## src/rtl/uart_btn_cmd_arbiter_if.sv

```systemverilog
// ---------------------------------------------------------------------------
// uart_btn_cmd_arbiter_if
// Groups the command-source inputs (buttons, uart_rx) and the issued control
// pulses / echo outputs of uart_btn_cmd_arbiter into one bundle.
//   slave  : arbiter side (consumes i_*, drives o_*)
//   master : source/sink side (drives i_*, observes o_*)
// Signals:
//   i_rx_data[7:0], i_rx_done           : UART receive byte + strobe
//   i_btn_run/clear/mode/up/down        : debounced one-cycle button pulses
//   i_tx_busy                           : uart_tx busy (echo build only)
//   o_run_stop/o_clear/o_mode/o_up/o_down : issued one-cycle command pulses
//   o_err, o_overrun                    : bad byte / dropped byte pulses
//   o_tx_start, o_tx_data[7:0]          : echo strobe and byte
// ---------------------------------------------------------------------------
interface uart_btn_cmd_arbiter_if;
    logic [7:0] i_rx_data;
    logic       i_rx_done;
    logic       i_btn_run;
    logic       i_btn_clear;
    logic       i_btn_mode;
    logic       i_btn_up;
    logic       i_btn_down;
    logic       i_tx_busy;
    logic       o_run_stop;
    logic       o_clear;
    logic       o_mode;
    logic       o_up;
    logic       o_down;
    logic       o_err;
    logic       o_overrun;
    logic       o_tx_start;
    logic [7:0] o_tx_data;

    modport slave (
        input  i_rx_data, i_rx_done, i_btn_run, i_btn_clear, i_btn_mode,
               i_btn_up, i_btn_down, i_tx_busy,
        output o_run_stop, o_clear, o_mode, o_up, o_down, o_err, o_overrun,
               o_tx_start, o_tx_data
    );

    modport master (
        output i_rx_data, i_rx_done, i_btn_run, i_btn_clear, i_btn_mode,
               i_btn_up, i_btn_down, i_tx_busy,
        input  o_run_stop, o_clear, o_mode, o_up, o_down, o_err, o_overrun,
               o_tx_start, o_tx_data
    );
endinterface

```

## src/rtl/uart_btn_cmd_arbiter.sv

```systemverilog
// ---------------------------------------------------------------------------
// uart_btn_cmd_arbiter
// Merges debounced button pulses and ASCII UART command bytes into a single
// stream of one-cycle control pulses, with LOCKOUT_CYCLES idle cycles forced
// after every issued pulse. Buttons always win over UART.
// Ports:
//   clk   : system clock
//   reset : asynchronous, active-low reset
//   bus   : uart_btn_cmd_arbiter_if.slave (sources in, command pulses out)
// Parameters:
//   LOCKOUT_CYCLES : idle cycles after each issued pulse (>= 1)
// Build option:
//   ECHO_ACK_EN : when defined, every UART-sourced command is echoed once on
//                 o_tx_start/o_tx_data after its lockout (waits out i_tx_busy).
//                 When undefined, o_tx_start/o_tx_data are 0, i_tx_busy ignored.
// Command one-hot bit order everywhere: {DOWN, UP, MODE, CLR, RUN}.
// ---------------------------------------------------------------------------
module uart_btn_cmd_arbiter #(
    parameter int LOCKOUT_CYCLES = 4
) (
    input  logic                   clk,
    input  logic                   reset,
    uart_btn_cmd_arbiter_if.slave  bus
);

    localparam int CNT_W = (LOCKOUT_CYCLES > 1) ? $clog2(LOCKOUT_CYCLES) : 1;
    localparam logic [CNT_W-1:0] CNT_LAST = CNT_W'(LOCKOUT_CYCLES - 1);

    typedef enum logic [1:0] {
        IDLE,
        ISSUE,
        HOLD
`ifdef ECHO_ACK_EN
        , ACK
`endif
    } state_t;

    // Case-insensitive decode: OR-ing 0x20 folds each upper-case command
    // letter onto its lower-case code and maps no other byte onto one.
    function automatic logic [4:0] decode(input logic [7:0] b);
        logic [7:0] lc;
        lc = b | 8'h20;
        case (lc)
            8'h72:   decode = 5'b00001;
            8'h63:   decode = 5'b00010;
            8'h6d:   decode = 5'b00100;
            8'h75:   decode = 5'b01000;
            8'h64:   decode = 5'b10000;
            default: decode = 5'b00000;
        endcase
    endfunction

    state_t           state, state_nxt;
    logic [4:0]       btn_in, btn_pend, pick_btn, rx_cmd;
    logic             any_btn, take, take_uart, rx_valid, slot_free;
    logic             slot_vld;
    logic [4:0]       slot_cmd;
    logic [7:0]       slot_byte;
    logic [4:0]       cur_cmd;
    logic             cur_uart;
    logic [7:0]       cur_byte;
    logic [CNT_W-1:0] cnt;
    logic             err, overrun, issue;

    assign btn_in    = {bus.i_btn_down, bus.i_btn_up, bus.i_btn_mode,
                        bus.i_btn_clear, bus.i_btn_run};
    assign any_btn   = |btn_pend;
    // Isolate the lowest set bit: RUN sits at bit 0, so it has top priority.
    assign pick_btn  = btn_pend & (~btn_pend + 5'd1);
    assign take_uart = take & ~any_btn;
    assign rx_cmd    = decode(bus.i_rx_data);
    assign rx_valid  = |rx_cmd;
    // The slot can accept a byte on the same edge that empties it.
    assign slot_free = ~slot_vld | take_uart;

`ifdef ECHO_ACK_EN
    logic       echo_fire;
    logic       tx_start;
    logic [7:0] tx_data;
`endif

    always_ff @(posedge clk or negedge reset) begin
        if (!reset) begin
            state <= IDLE;
        end else begin
            state <= state_nxt;
        end
    end

    always_comb begin
        state_nxt = state;
        take      = 1'b0;
`ifdef ECHO_ACK_EN
        echo_fire = 1'b0;
`endif
        case (state)
            IDLE: begin
                if (any_btn || slot_vld) begin
                    take      = 1'b1;
                    state_nxt = ISSUE;
                end
            end
            ISSUE: state_nxt = HOLD;
            HOLD: begin
                if (cnt == CNT_LAST) begin
`ifdef ECHO_ACK_EN
                    state_nxt = cur_uart ? ACK : IDLE;
`else
                    state_nxt = IDLE;
`endif
                end
            end
`ifdef ECHO_ACK_EN
            ACK: begin
                if (!bus.i_tx_busy) begin
                    echo_fire = 1'b1;
                    state_nxt = IDLE;
                end
            end
`endif
            default: state_nxt = IDLE;
        endcase
    end

    always_ff @(posedge clk or negedge reset) begin
        if (!reset) begin
            btn_pend  <= '0;
            slot_vld  <= 1'b0;
            slot_cmd  <= '0;
            slot_byte <= '0;
            cur_cmd   <= '0;
            cur_uart  <= 1'b0;
            cur_byte  <= '0;
            cnt       <= '0;
            err       <= 1'b0;
            overrun   <= 1'b0;
        end else begin
            // A new pulse on the consuming edge survives as a fresh request.
            btn_pend <= (btn_pend & ~(take ? pick_btn : 5'd0)) | btn_in;
            err      <= bus.i_rx_done & ~rx_valid;
            overrun  <= bus.i_rx_done & rx_valid & ~slot_free;
            if (bus.i_rx_done && rx_valid && slot_free) begin
                slot_vld  <= 1'b1;
                slot_cmd  <= rx_cmd;
                slot_byte <= bus.i_rx_data;
            end else if (take_uart) begin
                slot_vld  <= 1'b0;
            end
            if (take) begin
                cur_cmd  <= any_btn ? pick_btn : slot_cmd;
                cur_uart <= ~any_btn;
                cur_byte <= slot_byte;
            end
            if (state == ISSUE) begin
                cnt <= '0;
            end else if (state == HOLD) begin
                cnt <= cnt + 1'b1;
            end
        end
    end

    assign issue          = (state == ISSUE);
    assign bus.o_run_stop = issue & cur_cmd[0];
    assign bus.o_clear    = issue & cur_cmd[1];
    assign bus.o_mode     = issue & cur_cmd[2];
    assign bus.o_up       = issue & cur_cmd[3];
    assign bus.o_down     = issue & cur_cmd[4];
    assign bus.o_err      = err;
    assign bus.o_overrun  = overrun;

`ifdef ECHO_ACK_EN
    always_ff @(posedge clk or negedge reset) begin
        if (!reset) begin
            tx_start <= 1'b0;
            tx_data  <= '0;
        end else begin
            tx_start <= echo_fire;
            tx_data  <= echo_fire ? cur_byte : 8'h00;
        end
    end

    assign bus.o_tx_start = tx_start;
    assign bus.o_tx_data  = tx_data;
`else
    // Source tag, raw byte and tx busy only matter to the echo path.
    logic unused_echo;
    assign unused_echo    = ^{cur_uart, cur_byte, bus.i_tx_busy};
    assign bus.o_tx_start = 1'b0;
    assign bus.o_tx_data  = 8'h00;
`endif

endmodule
```

## src/flat_wrapper.sv

```systemverilog
// flat-port wrapper written by rule: the top's interface ports become plain ports
module uart_btn_cmd_arbiter_flat 
#(
    parameter int LOCKOUT_CYCLES = 4
)
  (clk, reset, bus_i_rx_data, bus_i_rx_done, bus_i_btn_run, bus_i_btn_clear, bus_i_btn_mode, bus_i_btn_up, bus_i_btn_down, bus_i_tx_busy, bus_o_run_stop, bus_o_clear, bus_o_mode, bus_o_up, bus_o_down, bus_o_err, bus_o_overrun, bus_o_tx_start, bus_o_tx_data);
  uart_btn_cmd_arbiter_if bus_i ();
  input  logic clk;
  input  logic reset;
  input wire logic [$bits(bus_i.i_rx_data)-1:0] bus_i_rx_data;
  input wire logic [$bits(bus_i.i_rx_done)-1:0] bus_i_rx_done;
  input wire logic [$bits(bus_i.i_btn_run)-1:0] bus_i_btn_run;
  input wire logic [$bits(bus_i.i_btn_clear)-1:0] bus_i_btn_clear;
  input wire logic [$bits(bus_i.i_btn_mode)-1:0] bus_i_btn_mode;
  input wire logic [$bits(bus_i.i_btn_up)-1:0] bus_i_btn_up;
  input wire logic [$bits(bus_i.i_btn_down)-1:0] bus_i_btn_down;
  input wire logic [$bits(bus_i.i_tx_busy)-1:0] bus_i_tx_busy;
  output wire logic [$bits(bus_i.o_run_stop)-1:0] bus_o_run_stop;
  output wire logic [$bits(bus_i.o_clear)-1:0] bus_o_clear;
  output wire logic [$bits(bus_i.o_mode)-1:0] bus_o_mode;
  output wire logic [$bits(bus_i.o_up)-1:0] bus_o_up;
  output wire logic [$bits(bus_i.o_down)-1:0] bus_o_down;
  output wire logic [$bits(bus_i.o_err)-1:0] bus_o_err;
  output wire logic [$bits(bus_i.o_overrun)-1:0] bus_o_overrun;
  output wire logic [$bits(bus_i.o_tx_start)-1:0] bus_o_tx_start;
  output wire logic [$bits(bus_i.o_tx_data)-1:0] bus_o_tx_data;
  assign bus_i.i_rx_data = bus_i_rx_data;
  assign bus_i.i_rx_done = bus_i_rx_done;
  assign bus_i.i_btn_run = bus_i_btn_run;
  assign bus_i.i_btn_clear = bus_i_btn_clear;
  assign bus_i.i_btn_mode = bus_i_btn_mode;
  assign bus_i.i_btn_up = bus_i_btn_up;
  assign bus_i.i_btn_down = bus_i_btn_down;
  assign bus_i.i_tx_busy = bus_i_tx_busy;
  assign bus_o_run_stop = bus_i.o_run_stop;
  assign bus_o_clear = bus_i.o_clear;
  assign bus_o_mode = bus_i.o_mode;
  assign bus_o_up = bus_i.o_up;
  assign bus_o_down = bus_i.o_down;
  assign bus_o_err = bus_i.o_err;
  assign bus_o_overrun = bus_i.o_overrun;
  assign bus_o_tx_start = bus_i.o_tx_start;
  assign bus_o_tx_data = bus_i.o_tx_data;
  uart_btn_cmd_arbiter #(.LOCKOUT_CYCLES(LOCKOUT_CYCLES)) u_core (.clk(clk), .reset(reset), .bus(bus_i));
endmodule
```

## config.mk

```make
export PLATFORM = ihp-sg13g2
export DESIGN_NAME = uart_btn_cmd_arbiter_flat
export DESIGN_NICKNAME = d
export VERILOG_FILES = /design/src/rtl/uart_btn_cmd_arbiter_if.sv /design/src/rtl/uart_btn_cmd_arbiter.sv /design/src/flat_wrapper.sv
export SDC_FILE = /design/constraint.sdc
export NUM_CORES = 1
export LEC_CHECK = 0
export ABC_AREA = 1
export BUFFER_PORTS_ARGS = -buffer_cell sg13g2_buf_2
export CAP_MARGIN = 20
export CORE_MARGIN = 30
export CORE_UTILIZATION = 52
export DETAILED_ROUTE_END_ITERATION = 12
export GPL_ROUTABILITY_DRIVEN = 1
export PLACE_DENSITY = 0.86
export RECOVER_POWER = 50
export SLEW_MARGIN = 40
export SYNTH_ARGS = -nofsm -noshare
export SYNTH_HDL_FRONTEND = slang
export SYNTH_SLANG_ARGS = --single-unit
```

## constraint.sdc

```tcl
create_clock -name clk -period 1.11 [get_ports clk]
set_clock_uncertainty 0.05 [all_clocks]
set_input_delay 0.111 -clock clk [delete_from_list [all_inputs] [get_ports clk]]
set_output_delay 0.111 -clock clk [all_outputs]
set_load 0.01 [all_outputs]
```

==> results of run 1 <==
## final cells by class
cell class                      count  area, sq um
Fill cell                         218         1381
Timing Repair Buffer               30        293.9
Inverter                           21        123.4
Tie cell                            9        65.32
Clock buffer                        5        45.36
Sequential cell                    22         1080
Clock inverter                      2        10.89
Multi-Input combinational cell     89        803.8
## per-stage QoR
stage,hold slack [ps],area (sq um),setup WS [ps]
global route,3.992,2422,-40.14
finish,12.45,2422,51.46
global placement,218.6,2322,87.15
floorplan,151.1,2136,148.4
detailed placement,226.2,2322,15.87
CTS,9.769,2379,25.51
## kinds of logic after synthesis
logic type	after synthesis
flip-flops	22
AO/OA/AOI/OAI	17
other	1
AND/OR/NAND/NOR	72
buffers and inverters	30
## repair_timing
item / CTS / global route
resized for setup: 0 / 4
hold buffers: 0 / 1
setup buffers: 0 / 2
setup endpoints to repair: 0 / 11
endpoints found under the hold margin: 0 / 1
## registers in the layout, summed over array words and instances, names as in the netlist
signal and cells:
u_core.btn_pend 5, u_core.bus.o_err 1, u_core.bus.o_overrun 1, u_core.cnt 2, u_core.cur_cmd 5, u_core.slot_cmd 5, u_core.slot_vld 1, u_core.state 2
## report_power, final
group,internal (mW),switching (mW)
combinational,0.0277,0.0406
sequential,1.03,0.00145
clock,0.0952,0.161
## cell usage after synthesis
master    count  share of area, %
a21o_1        2               1.2
a21oi_1       3               1.3
a22oi_1       3               1.6
buf_1         9               3.1
dfrbpq_1     22                52
inv_1        18               4.7
inv_2         2              0.70
inv_4         1              0.52
nand2_1      29                10
nand2_2       3               1.6
nand2b_1      3               1.3
nand2b_2      1              0.70
nand3_1       6               2.6
nand4_1       6               3.1
nor2_1       11               3.8
nor2_2        3               1.6
nor2b_1       4               1.7
nor2b_2       4               2.4
nor3_2        2               1.6
o21ai_1       9               3.9
tielo         1              0.35
## layer usage
metal,GRT usage [%],part of all wire (%)
Metal4,0,0.42
Metal3,5.132,40
Metal5,0,0
Metal2,8.953,60
## worst max-delay path: cells and delay by family (launching register included)
| family | cells | cell delay [ps] |
|---|---|---|
| buffers and inverters | 1 | 110 |
| flip-flops | 1 | 210 |
| AND/OR/NAND/NOR | 5 | 580 |
## path summary, 6_finish.rpt
path                                           startpoint                              to  slack, ps  cells after the start
hold / removal                             bus_i_btn_mode    u_core.btn_pend[2]$_DFF_PN0_         10                      2
setup / recovery             u_core.btn_pend[2]$_DFF_PN0_  u_core.slot_cmd[2]$_DFFE_PN0P_         50                      6
max in group asynchronous                           reset       u_core.cnt[1]$_DFFE_PN0P_        560                      2
min in group asynchronous                           reset    u_core.btn_pend[1]$_DFF_PN0_        170                      1
setup reg to reg             u_core.btn_pend[2]$_DFF_PN0_  u_core.slot_cmd[2]$_DFFE_PN0P_         50                      6
hold reg to reg            u_core.slot_cmd[3]$_DFFE_PN0P_  u_core.slot_cmd[3]$_DFFE_PN0P_        250                      2
==> impl_metrics.json, run 1 <==
{
  "status": "complete, no violations",
  "grt_pass1_vias": 905,
  "stdcell_count": 178,
  "avgSynthCellArea_sq_um": 14.63,
  "synth_xor_xnor_area_share_pct": 0,
  "cts-root-buf": "buf_2",
  "wl_metal3_microns": 1504,
  "maxCapViolCount": 0,
  "clk_latency_ps": 200,
  "cts_made_buffers": 5,
  "io_pins": 33,
  "worstPathRequired_ps": 1150,
  "drc_errors": 0,
  "area_growth_pct": 16.59,
  "synth-compound-area-share_pct": 8.030,
  "dieArea_sq_mm": 0.01518,
  "cts_sinks": 22,
  "leakage_nw": 94.31,
  "syn-cell-area_sq_mm": 0.002077,
  "cp-start-kind": "flip-flop",
  "synth.area.mux_share_pct": 0,
  "die_y_microns": 123.2,
  "dp_cells": 168,
  "post_drt_wl_per_cell_microns": 21.24,
  "yosysSeqAreaShare_pct": 51.88,
  "yosys_warnings": 1,
  "tapCellCount": 0,
  "clk_pin_slew_ps": 60,
  "finalSetupViolations": 0,
  "layout_commonest_cell": "nand2_1",
  "drt_iter0_drc": 52,
  "critPathSlowestCell": "dfrbpq_1",
  "period_needed_ps": 1059,
  "relSlewSlack_pct": 91.48,
  "ir_drop_mv": 6.514,
  "max_freq_mhz": 944.7,
  "min_path_type": "in2reg",
  "ys_types": 21,
  "synthCells": 142,
  "drv_slew": 0,
  "diodes": 0,
  "post-route-util_pct": 63.69,
  "vias": 914,
  "mostFrequentLayoutCells": "29 x nand2_1, 25 x buf_2, 21 x dfrbpq_1",
  "ant_nets": 0,
  "layout_worst_path_cycle_share_pct": 95.36,
  "cts_tree": "done",
  "fp-row-count": 16,
  "ys_ff_latch": 22,
  "cp_data_arrival_time_ps": 1100,
  "grt_pass1_wl_microns": 5716,
  "endpoint_kind": "flip-flop",
  "max_stage_delay_ps": 210,
  "synth_comb_area_leader": "simple AND/OR/NAND/NOR gates",
  "cp_max_fo": 7,
  "wl_metal2_microns": 2259,
  "viasPerCell": 5.135,
  "wl_microns": 3780,
  "track_usage_pct": 3.411,
  "power_density_mw_per_mm2": 561.2,
  "drive_above_1_share_pct": 25.28,
  "die_w_microns": 123.2,
  "htree_levels": 2,
  "drt_first_pass_iters": 4,
  "worst_pin_slew_ps": 213.6,
  "io_buffers": 21,
  "core_area_sq_mm": 0.003803,
  "timing_worst_setup_path_type": "reg2reg",
  "crit_chain": "nor3_2, nand4_1, nand2_2, buf_4, nand4_1, nand2_1",
  "nets": 195,
  "hpwlAfterDp_microns": 3141,
  "metal4WireLength_microns": 16,
  "synthSimpleGateAreaFrac_pct": 30.66,
  "start_util_pct": 54.63,
  "setup_tns_ps": 0,
  "place.gp.congestion": 0.5155,
  "cpMostUsedCell": "nand4_1",
  "drv_fanout": 0,
  "antenna_found_initial": 0,
  "hold_viol": 0,
  "grt_overflow": 0,
  "power_mw": 1.359,
  "rsz0062_at_grt": "yes",
  "grt_max_degree": 9,
  "clk_path_buf_depth": 2
}
Note: power is estimated with default switching activity, not from simulation.
==> run 2, diff against run 1 <==
--- a/config.mk
+++ b/config.mk
@@ -5,13 +5,13 @@
 export SDC_FILE = /design/constraint.sdc
 export NUM_CORES = 1
 export LEC_CHECK = 0
-export ABC_AREA = 1
 export BUFFER_PORTS_ARGS = -buffer_cell sg13g2_buf_2
 export CAP_MARGIN = 20
 export CORE_MARGIN = 30
-export CORE_UTILIZATION = 52
+export CORE_UTILIZATION = 53
 export DETAILED_ROUTE_END_ITERATION = 12
 export GPL_ROUTABILITY_DRIVEN = 1
+export MAX_ROUTING_LAYER = Metal4
 export PLACE_DENSITY = 0.86
 export RECOVER_POWER = 50
 export SLEW_MARGIN = 40
==> impl_metrics.json, run 2 <==
{
  "maxCapViolCount": 0,
  "wl_metal2_microns": 2223,
  "leakage_nw": 116.2,
  "hold_viol": 0,
  "io_pins": 33,
  "grt_max_degree": 9,
  "cts_made_buffers": 5,
  "cp-start-kind": "flip-flop",
  "drv_fanout": 0,
  "place.gp.congestion": 0.6802,
  "placed_area_sq_mm": 0.002391,
  "synth_most_common_cell": "dfrbpq_1",
  "period_needed_ps": 1037,
  "vias": 962,
  "io_buffers": 21,
  "timing_worst_setup_path_type": "reg2reg",
  "timing.hold.ws_ps": 23.10,
  "nets": 183,
  "clk_path_buf_depth": 2,
  "yosys_warnings": 1,
  "hpwlAfterDp_microns": 3315,
  "setup_tns_ps": 0,
  "netlist_top_cells_count": "22 x dfrbpq_1, 12 x a21oi_1, 10 x nand2b_1, 10 x o21ai_1, 9 x buf_1",
  "synthCells": 134,
  "clk_latency_ps": 190,
  "route.top_layer_used": "Metal4",
  "drt_iter0_drc": 60,
  "min_path_type": "in2reg",
  "cts_tree": "done",
  "ant_nets": 0,
  "die_w_microns": 124.6,
  "start_util_pct": 53.56,
  "combinationalPowerShare_pct": 6.5,
  "rsz0062_at_grt": "no",
  "worstPathRequired_ps": 1140,
  "grt_pass1_wl_microns": 6400,
  "grt_overflow": 0,
  "metal4WireLength_microns": 120,
  "cp_data_arrival_time_ps": 1060,
  "layout_commonest_cell": "buf_2",
  "tapCellCount": 0,
  "ys_ff_latch": 22,
  "cts_sinks": 22,
  "power_density_mw_per_mm2": 548.1,
  "drive_above_1_share_pct": 20.48,
  "mostFrequentLayoutCells": "26 x buf_2, 22 x dfrbpq_1, 12 x a21oi_1",
  "status": "complete, no violations",
  "dieArea_sq_mm": 0.01553,
  "finalSetupViolations": 0,
  "fp-row-count": 17,
  "netlist.area_leader.share_pct": 48.69,
  "max_freq_mhz": 963.9,
  "ir_drop_mv": 4.579,
  "relSlewSlack_pct": 90.32,
  "internal-power_mw": 1.163,
  "postLayoutCellArea_sq_mm": 0.002506,
  "syn-cell-area_sq_mm": 0.002214,
  "wl_metal3_microns": 1771,
  "viasPerCell": 5.795,
  "track_usage_pct": 5.177,
  "drt_first_pass_iters": 4,
  "sequentialPowerShare_pct": 75.0,
  "antenna_found_initial": 0,
  "yosysSeqAreaShare_pct": 48.69,
  "worst_pin_slew_ps": 242.6,
  "cts-root-buf": "buf_2",
  "reg.largest.list": "u_core.btn_pend x5, u_core.cur_cmd x5, u_core.slot_cmd x5",
  "drv_slew": 0,
  "die_y_microns": 124.6,
  "diodes": 0,
  "grt_pass1_vias": 988,
  "switching_share_pct": 15.30,
  "synth_top_area_cell": "dfrbpq_1",
  "cp_max_fo": 6,
  "endpoint_kind": "flip-flop",
  "drc_errors": 0,
  "layout_worst_path_cycle_share_pct": 93.47,
  "wl_microns": 4115,
  "post-cts-setup-buffers": 0,
  "p_switching_mw": 0.2101,
  "ys_types": 29,
  "core_area_sq_mm": 0.004133,
  "clk_pin_slew_ps": 60,
  "htree_levels": 2,
  "ys.flop_type": "dfrbpq_1",
  "synth.top_cells.by_area": "dfrbpq_1 49%, a21oi_1 4.9%, mux2_1 4.9%, a21o_1 4.6%, nand2b_1 4.1%",
  "clockPowerShare_pct": 18.5,
  "avgSynthCellArea_sq_um": 16.52,
  "post_drt_wl_per_cell_microns": 24.79,
  "area_growth_pct": 13.20
}
run 2: cells by family (layout without fill, tap and decap cells):
kind of cell / Yosys count / count (layout) / share of synthesized area (%)
AOI/OAI and AO/OA: 32 / 32 / 14.75
DFF: 22 / 22 / 48.69
buffers and inverters: 18 / 42 / 6.312
other: 1 / 9 / 0.3279
muxes: 6 / 6 / 4.918
and+or+nand+nor: 54 / 54 / 24.34
xor gates and xnor gates: 1 / 1 / 0.6557
run 2: path summary, 6_finish.rpt:
check,startpoint,endpoint,slack [ps],depth (start not counted)
setup / recovery,u_core.btn_pend[4]$_DFF_PN0_,u_core.slot_cmd[1]$_DFFE_PN0P_,70,4
hold reg to reg,u_core.slot_cmd[2]$_DFFE_PN0P_,u_core.slot_cmd[2]$_DFFE_PN0P_,250,2
setup reg to reg,u_core.btn_pend[4]$_DFF_PN0_,u_core.slot_cmd[1]$_DFFE_PN0P_,70,4
max in group asynchronous,reset,u_core.slot_vld$_DFFE_PN0P_,540,2
min in group asynchronous,reset,u_core.btn_pend[1]$_DFF_PN0_,180,1
hold / removal,bus_i_btn_down,u_core.btn_pend[4]$_DFF_PN0_,20,2
run 2: worst max-delay path: stages (launching register included):
cell and delay [ps]:
dfrbpq_1 250, nor3_1 220, a21oi_2 160, nor3_1 150, a21oi_1 100
run 2: through the flow:
stage               power [mW]  worst slack, ps  std cells  util (%)
global route             1.418            3.651        166     60.62
finish                   1.373            72.50        166     60.62
CTS                      1.378            7.782        164     59.61
floorplan                1.093            191.0        142         -
detailed placement       1.128            58.73        156     57.86
global placement         1.124            137.2        156     57.86
run 2: power by group through the flow:
stage,Clock [mW],Sequential (mW),Combinational [mW]
after floorplan,0,1.05,0.0442
after global placement,0,1.05,0.0765
after detailed placement,0,1.05,0.0801
after CTS,0.265,1.03,0.0824
after global routing,0.293,1.03,0.0975
final,0.254,1.03,0.0892
run 2: per-layer routing:
metal / global-route usage, % / vias up
Metal5: - / -
Metal2: 9.102 / 404
Metal3: 5.940 / 29
Metal1: - / 529
Metal4: 0.2651 / 0
run 2: final cells by class:
cell class	count	area (sq um)
repair buffers	29	275.8
flip-flops and latches	22	1078
tie cells	9	65.32
multi-input cells	93	997.9
fillers	215	1628
inverters	6	32.66
clock buffers	5	45.36
clock inverters	2	10.89
run 2: repair_timing:
action	CTS	global route
endpoints found under the setup margin	0	8
endpoints found under the hold margin	1	2
hold buffers	1	2
resized for setup	0	4
==> run 3, diff against run 2 <==
--- a/config.mk
+++ b/config.mk
@@ -11,8 +11,7 @@
 export CORE_UTILIZATION = 53
 export DETAILED_ROUTE_END_ITERATION = 12
 export GPL_ROUTABILITY_DRIVEN = 1
-export MAX_ROUTING_LAYER = Metal4
-export PLACE_DENSITY = 0.86
+export PLACE_DENSITY = 0.87
 export RECOVER_POWER = 50
 export SLEW_MARGIN = 40
 export SYNTH_ARGS = -nofsm -noshare
==> impl_metrics.json, run 3 (synthesis results as in run 2) <==
{
  "hold_viol": 0,
  "crit_end": "u_core.slot_cmd[4]$_DFFE_PN0P_",
  "r2r_end": "u_core.slot_cmd[4]$_DFFE_PN0P_",
  "grt_pass1_wl_microns": 6523,
  "endpoint_kind": "flip-flop",
  "clk_path_buf_depth": 2,
  "ff2ff_path_depth": 5,
  "wl_microns": 4352,
  "drt_iter0_drc": 77,
  "nets": 188,
  "grt_pass1_vias": 1049,
  "cts_sinks": 22,
  "metal4WireLength_microns": 65,
  "sequentialPowerShare_pct": 74.8,
  "track_usage_pct": 3.808,
  "ant_nets": 0,
  "vias": 1020,
  "die_w_microns": 124.6,
  "multi_input_area_sq_um": 999.7,
  "drv_slew": 0,
  "reg.largest.list": "u_core.btn_pend x5, u_core.cur_cmd x5, u_core.slot_cmd x5",
  "cts_tree": "done",
  "max_freq_mhz": 945.2,
  "post_drt_wl_per_cell_microns": 25.45,
  "period_needed_ps": 1058,
  "layout_worst_path_cycle_share_pct": 95.31,
  "viasPerCell": 5.965,
  "drt_first_pass_iters": 4,
  "post-route-util_pct": 61.37,
  "area_growth_pct": 14.59,
  "layout_commonest_cell": "buf_2",
  "diodes": 0,
  "grt_max_degree": 9,
  "antenna_found_initial": 0,
  "clockPowerShare_pct": 18.7,
  "finalSetupViolations": 0,
  "combinationalPowerShare_pct": 6.4,
  "cts-root-buf": "buf_2",
  "r2r-start": "u_core.btn_pend[1]$_DFF_PN0_",
  "leakage_nw": 106.9,
  "die_y_microns": 124.6,
  "power_mw": 1.377,
  "clk_pin_slew_ps": 70,
  "htree_levels": 2,
  "p_switching_mw": 0.2145,
  "min_path_type": "in2reg",
  "rrSetupSlack_ps": 50,
  "fillCellCount": 234,
  "cp_data_arrival_time_ps": 1090,
  "ir_drop_mv": 3.526,
  "drc_errors": 0,
  "start_util_pct": 53.56,
  "place.gp.congestion": 0.5525,
  "clk_latency_ps": 200,
  "dieArea_sq_mm": 0.01553,
  "mostFrequentLayoutCells": "24 x buf_2, 19 x dfrbpq_1, 13 x buf_1",
  "startpoint": "u_core.btn_pend[1]$_DFF_PN0_",
  "drive_above_1_share_pct": 19.88,
  "fp-row-count": 17,
  "io_pins": 33,
  "timing_worst_setup_path_type": "reg2reg",
  "power_density_mw_per_mm2": 543.0,
  "switching_share_pct": 15.58,
  "wl_metal2_microns": 2403,
  "core_area_sq_mm": 0.004133,
  "worst_pin_slew_ps": 267.5,
  "cts_made_buffers": 5,
  "maxCapViolCount": 0,
  "worstPathRequired_ps": 1140,
  "hpwlAfterDp_microns": 3398,
  "relSlewSlack_pct": 89.33,
  "cp_max_fo": 6,
  "grt_overflow": 0,
  "cp-start-kind": "flip-flop",
  "drv_fanout": 0,
  "tapCellCount": 0,
  "status": "complete, no violations",
  "io_buffers": 21,
  "internal-power_mw": 1.163,
  "register_area_sq_mm": 0.001083,
  "wl_metal3_microns": 1884
}
-- run 3: power by group through the flow --
| stage | logic (mW) | registers [mW] | clock network, mW |
|---|---|---|---|
| 2_1_floorplan | 0.0442 | 1.05 | 0 |
| 3_3_place_gp | 0.0784 | 1.05 | 0 |
| 3_5_place_dp | 0.0816 | 1.05 | 0 |
| 4_1_cts | 0.0821 | 1.03 | 0.260 |
| 6_report | 0.0885 | 1.03 | 0.258 |
| 5_1_grt | 0.0970 | 1.03 | 0.289 |
-- run 3: final cells by class --
class	instances	area share (%)
Sequential cell	22	42.70
Clock inverter	2	0.4292
Clock buffer	5	1.788
Multi-Input combinational cell	93	39.41
Inverter	6	1.288
Tie cell	9	2.575
Timing Repair Buffer	34	11.80
-- run 3: metal layers --
layer   up-vias  GRT usage, %  share of wire (%)
Metal1      542             -                  -
Metal2      460         9.897                 55
Metal3       18         5.803                 43
Metal4        0             0                1.5
Metal5        -             0                  0
-- run 3: critical path, stage by stage, from the launching register on --
cell and delay (ps):
dfrbpq_2 230, nor4_2 220, a21oi_2 150, buf_1 100, nor3_1 120, a21oi_1 80
-- run 3: repair_timing --
| action | in CTS | in global routing |
|---|---|---|
| cloned | 0 | 0 |
| setup buffers | 0 | 4 |
| resized for setup | 1 | 5 |
| pin swaps | 0 | 2 |
| endpoints found under the hold margin | 0 | 2 |
| endpoints found under the setup margin | 5 | 9 |
| hold buffers | 0 | 2 |
-- run 3: worst min path at each step --
stage             startpoint                    endpoint  depth (start not counted)
4_1_cts        bus_i_rx_done  u_core.bus.o_err$_DFF_PN0_                          3
2_1_floorplan  bus_i_rx_done  u_core.bus.o_err$_DFF_PN0_                          2
5_1_grt        bus_i_rx_done  u_core.bus.o_err$_DFF_PN0_                          3
3_3_place_gp   bus_i_rx_done  u_core.bus.o_err$_DFF_PN0_                          3
6_report       bus_i_rx_done  u_core.bus.o_err$_DFF_PN0_                          3
3_5_place_dp   bus_i_rx_done  u_core.bus.o_err$_DFF_PN0_                          3
-- run 3: stage by stage --
stage	std cells	hold WS [ps]	worst slack [ps]	area [sq um]	setup TNS [ps]
after floorplan	142	140.4	191.0	2272	0
after global placement	158	214.2	146.6	2406	0
after detailed placement	158	214.3	89.26	2406	0
after CTS	165	4.302	21.19	2466	0
after global routing	171	1.015	-20.55	2537	-77.72
final	171	9.363	52.00	2537	0
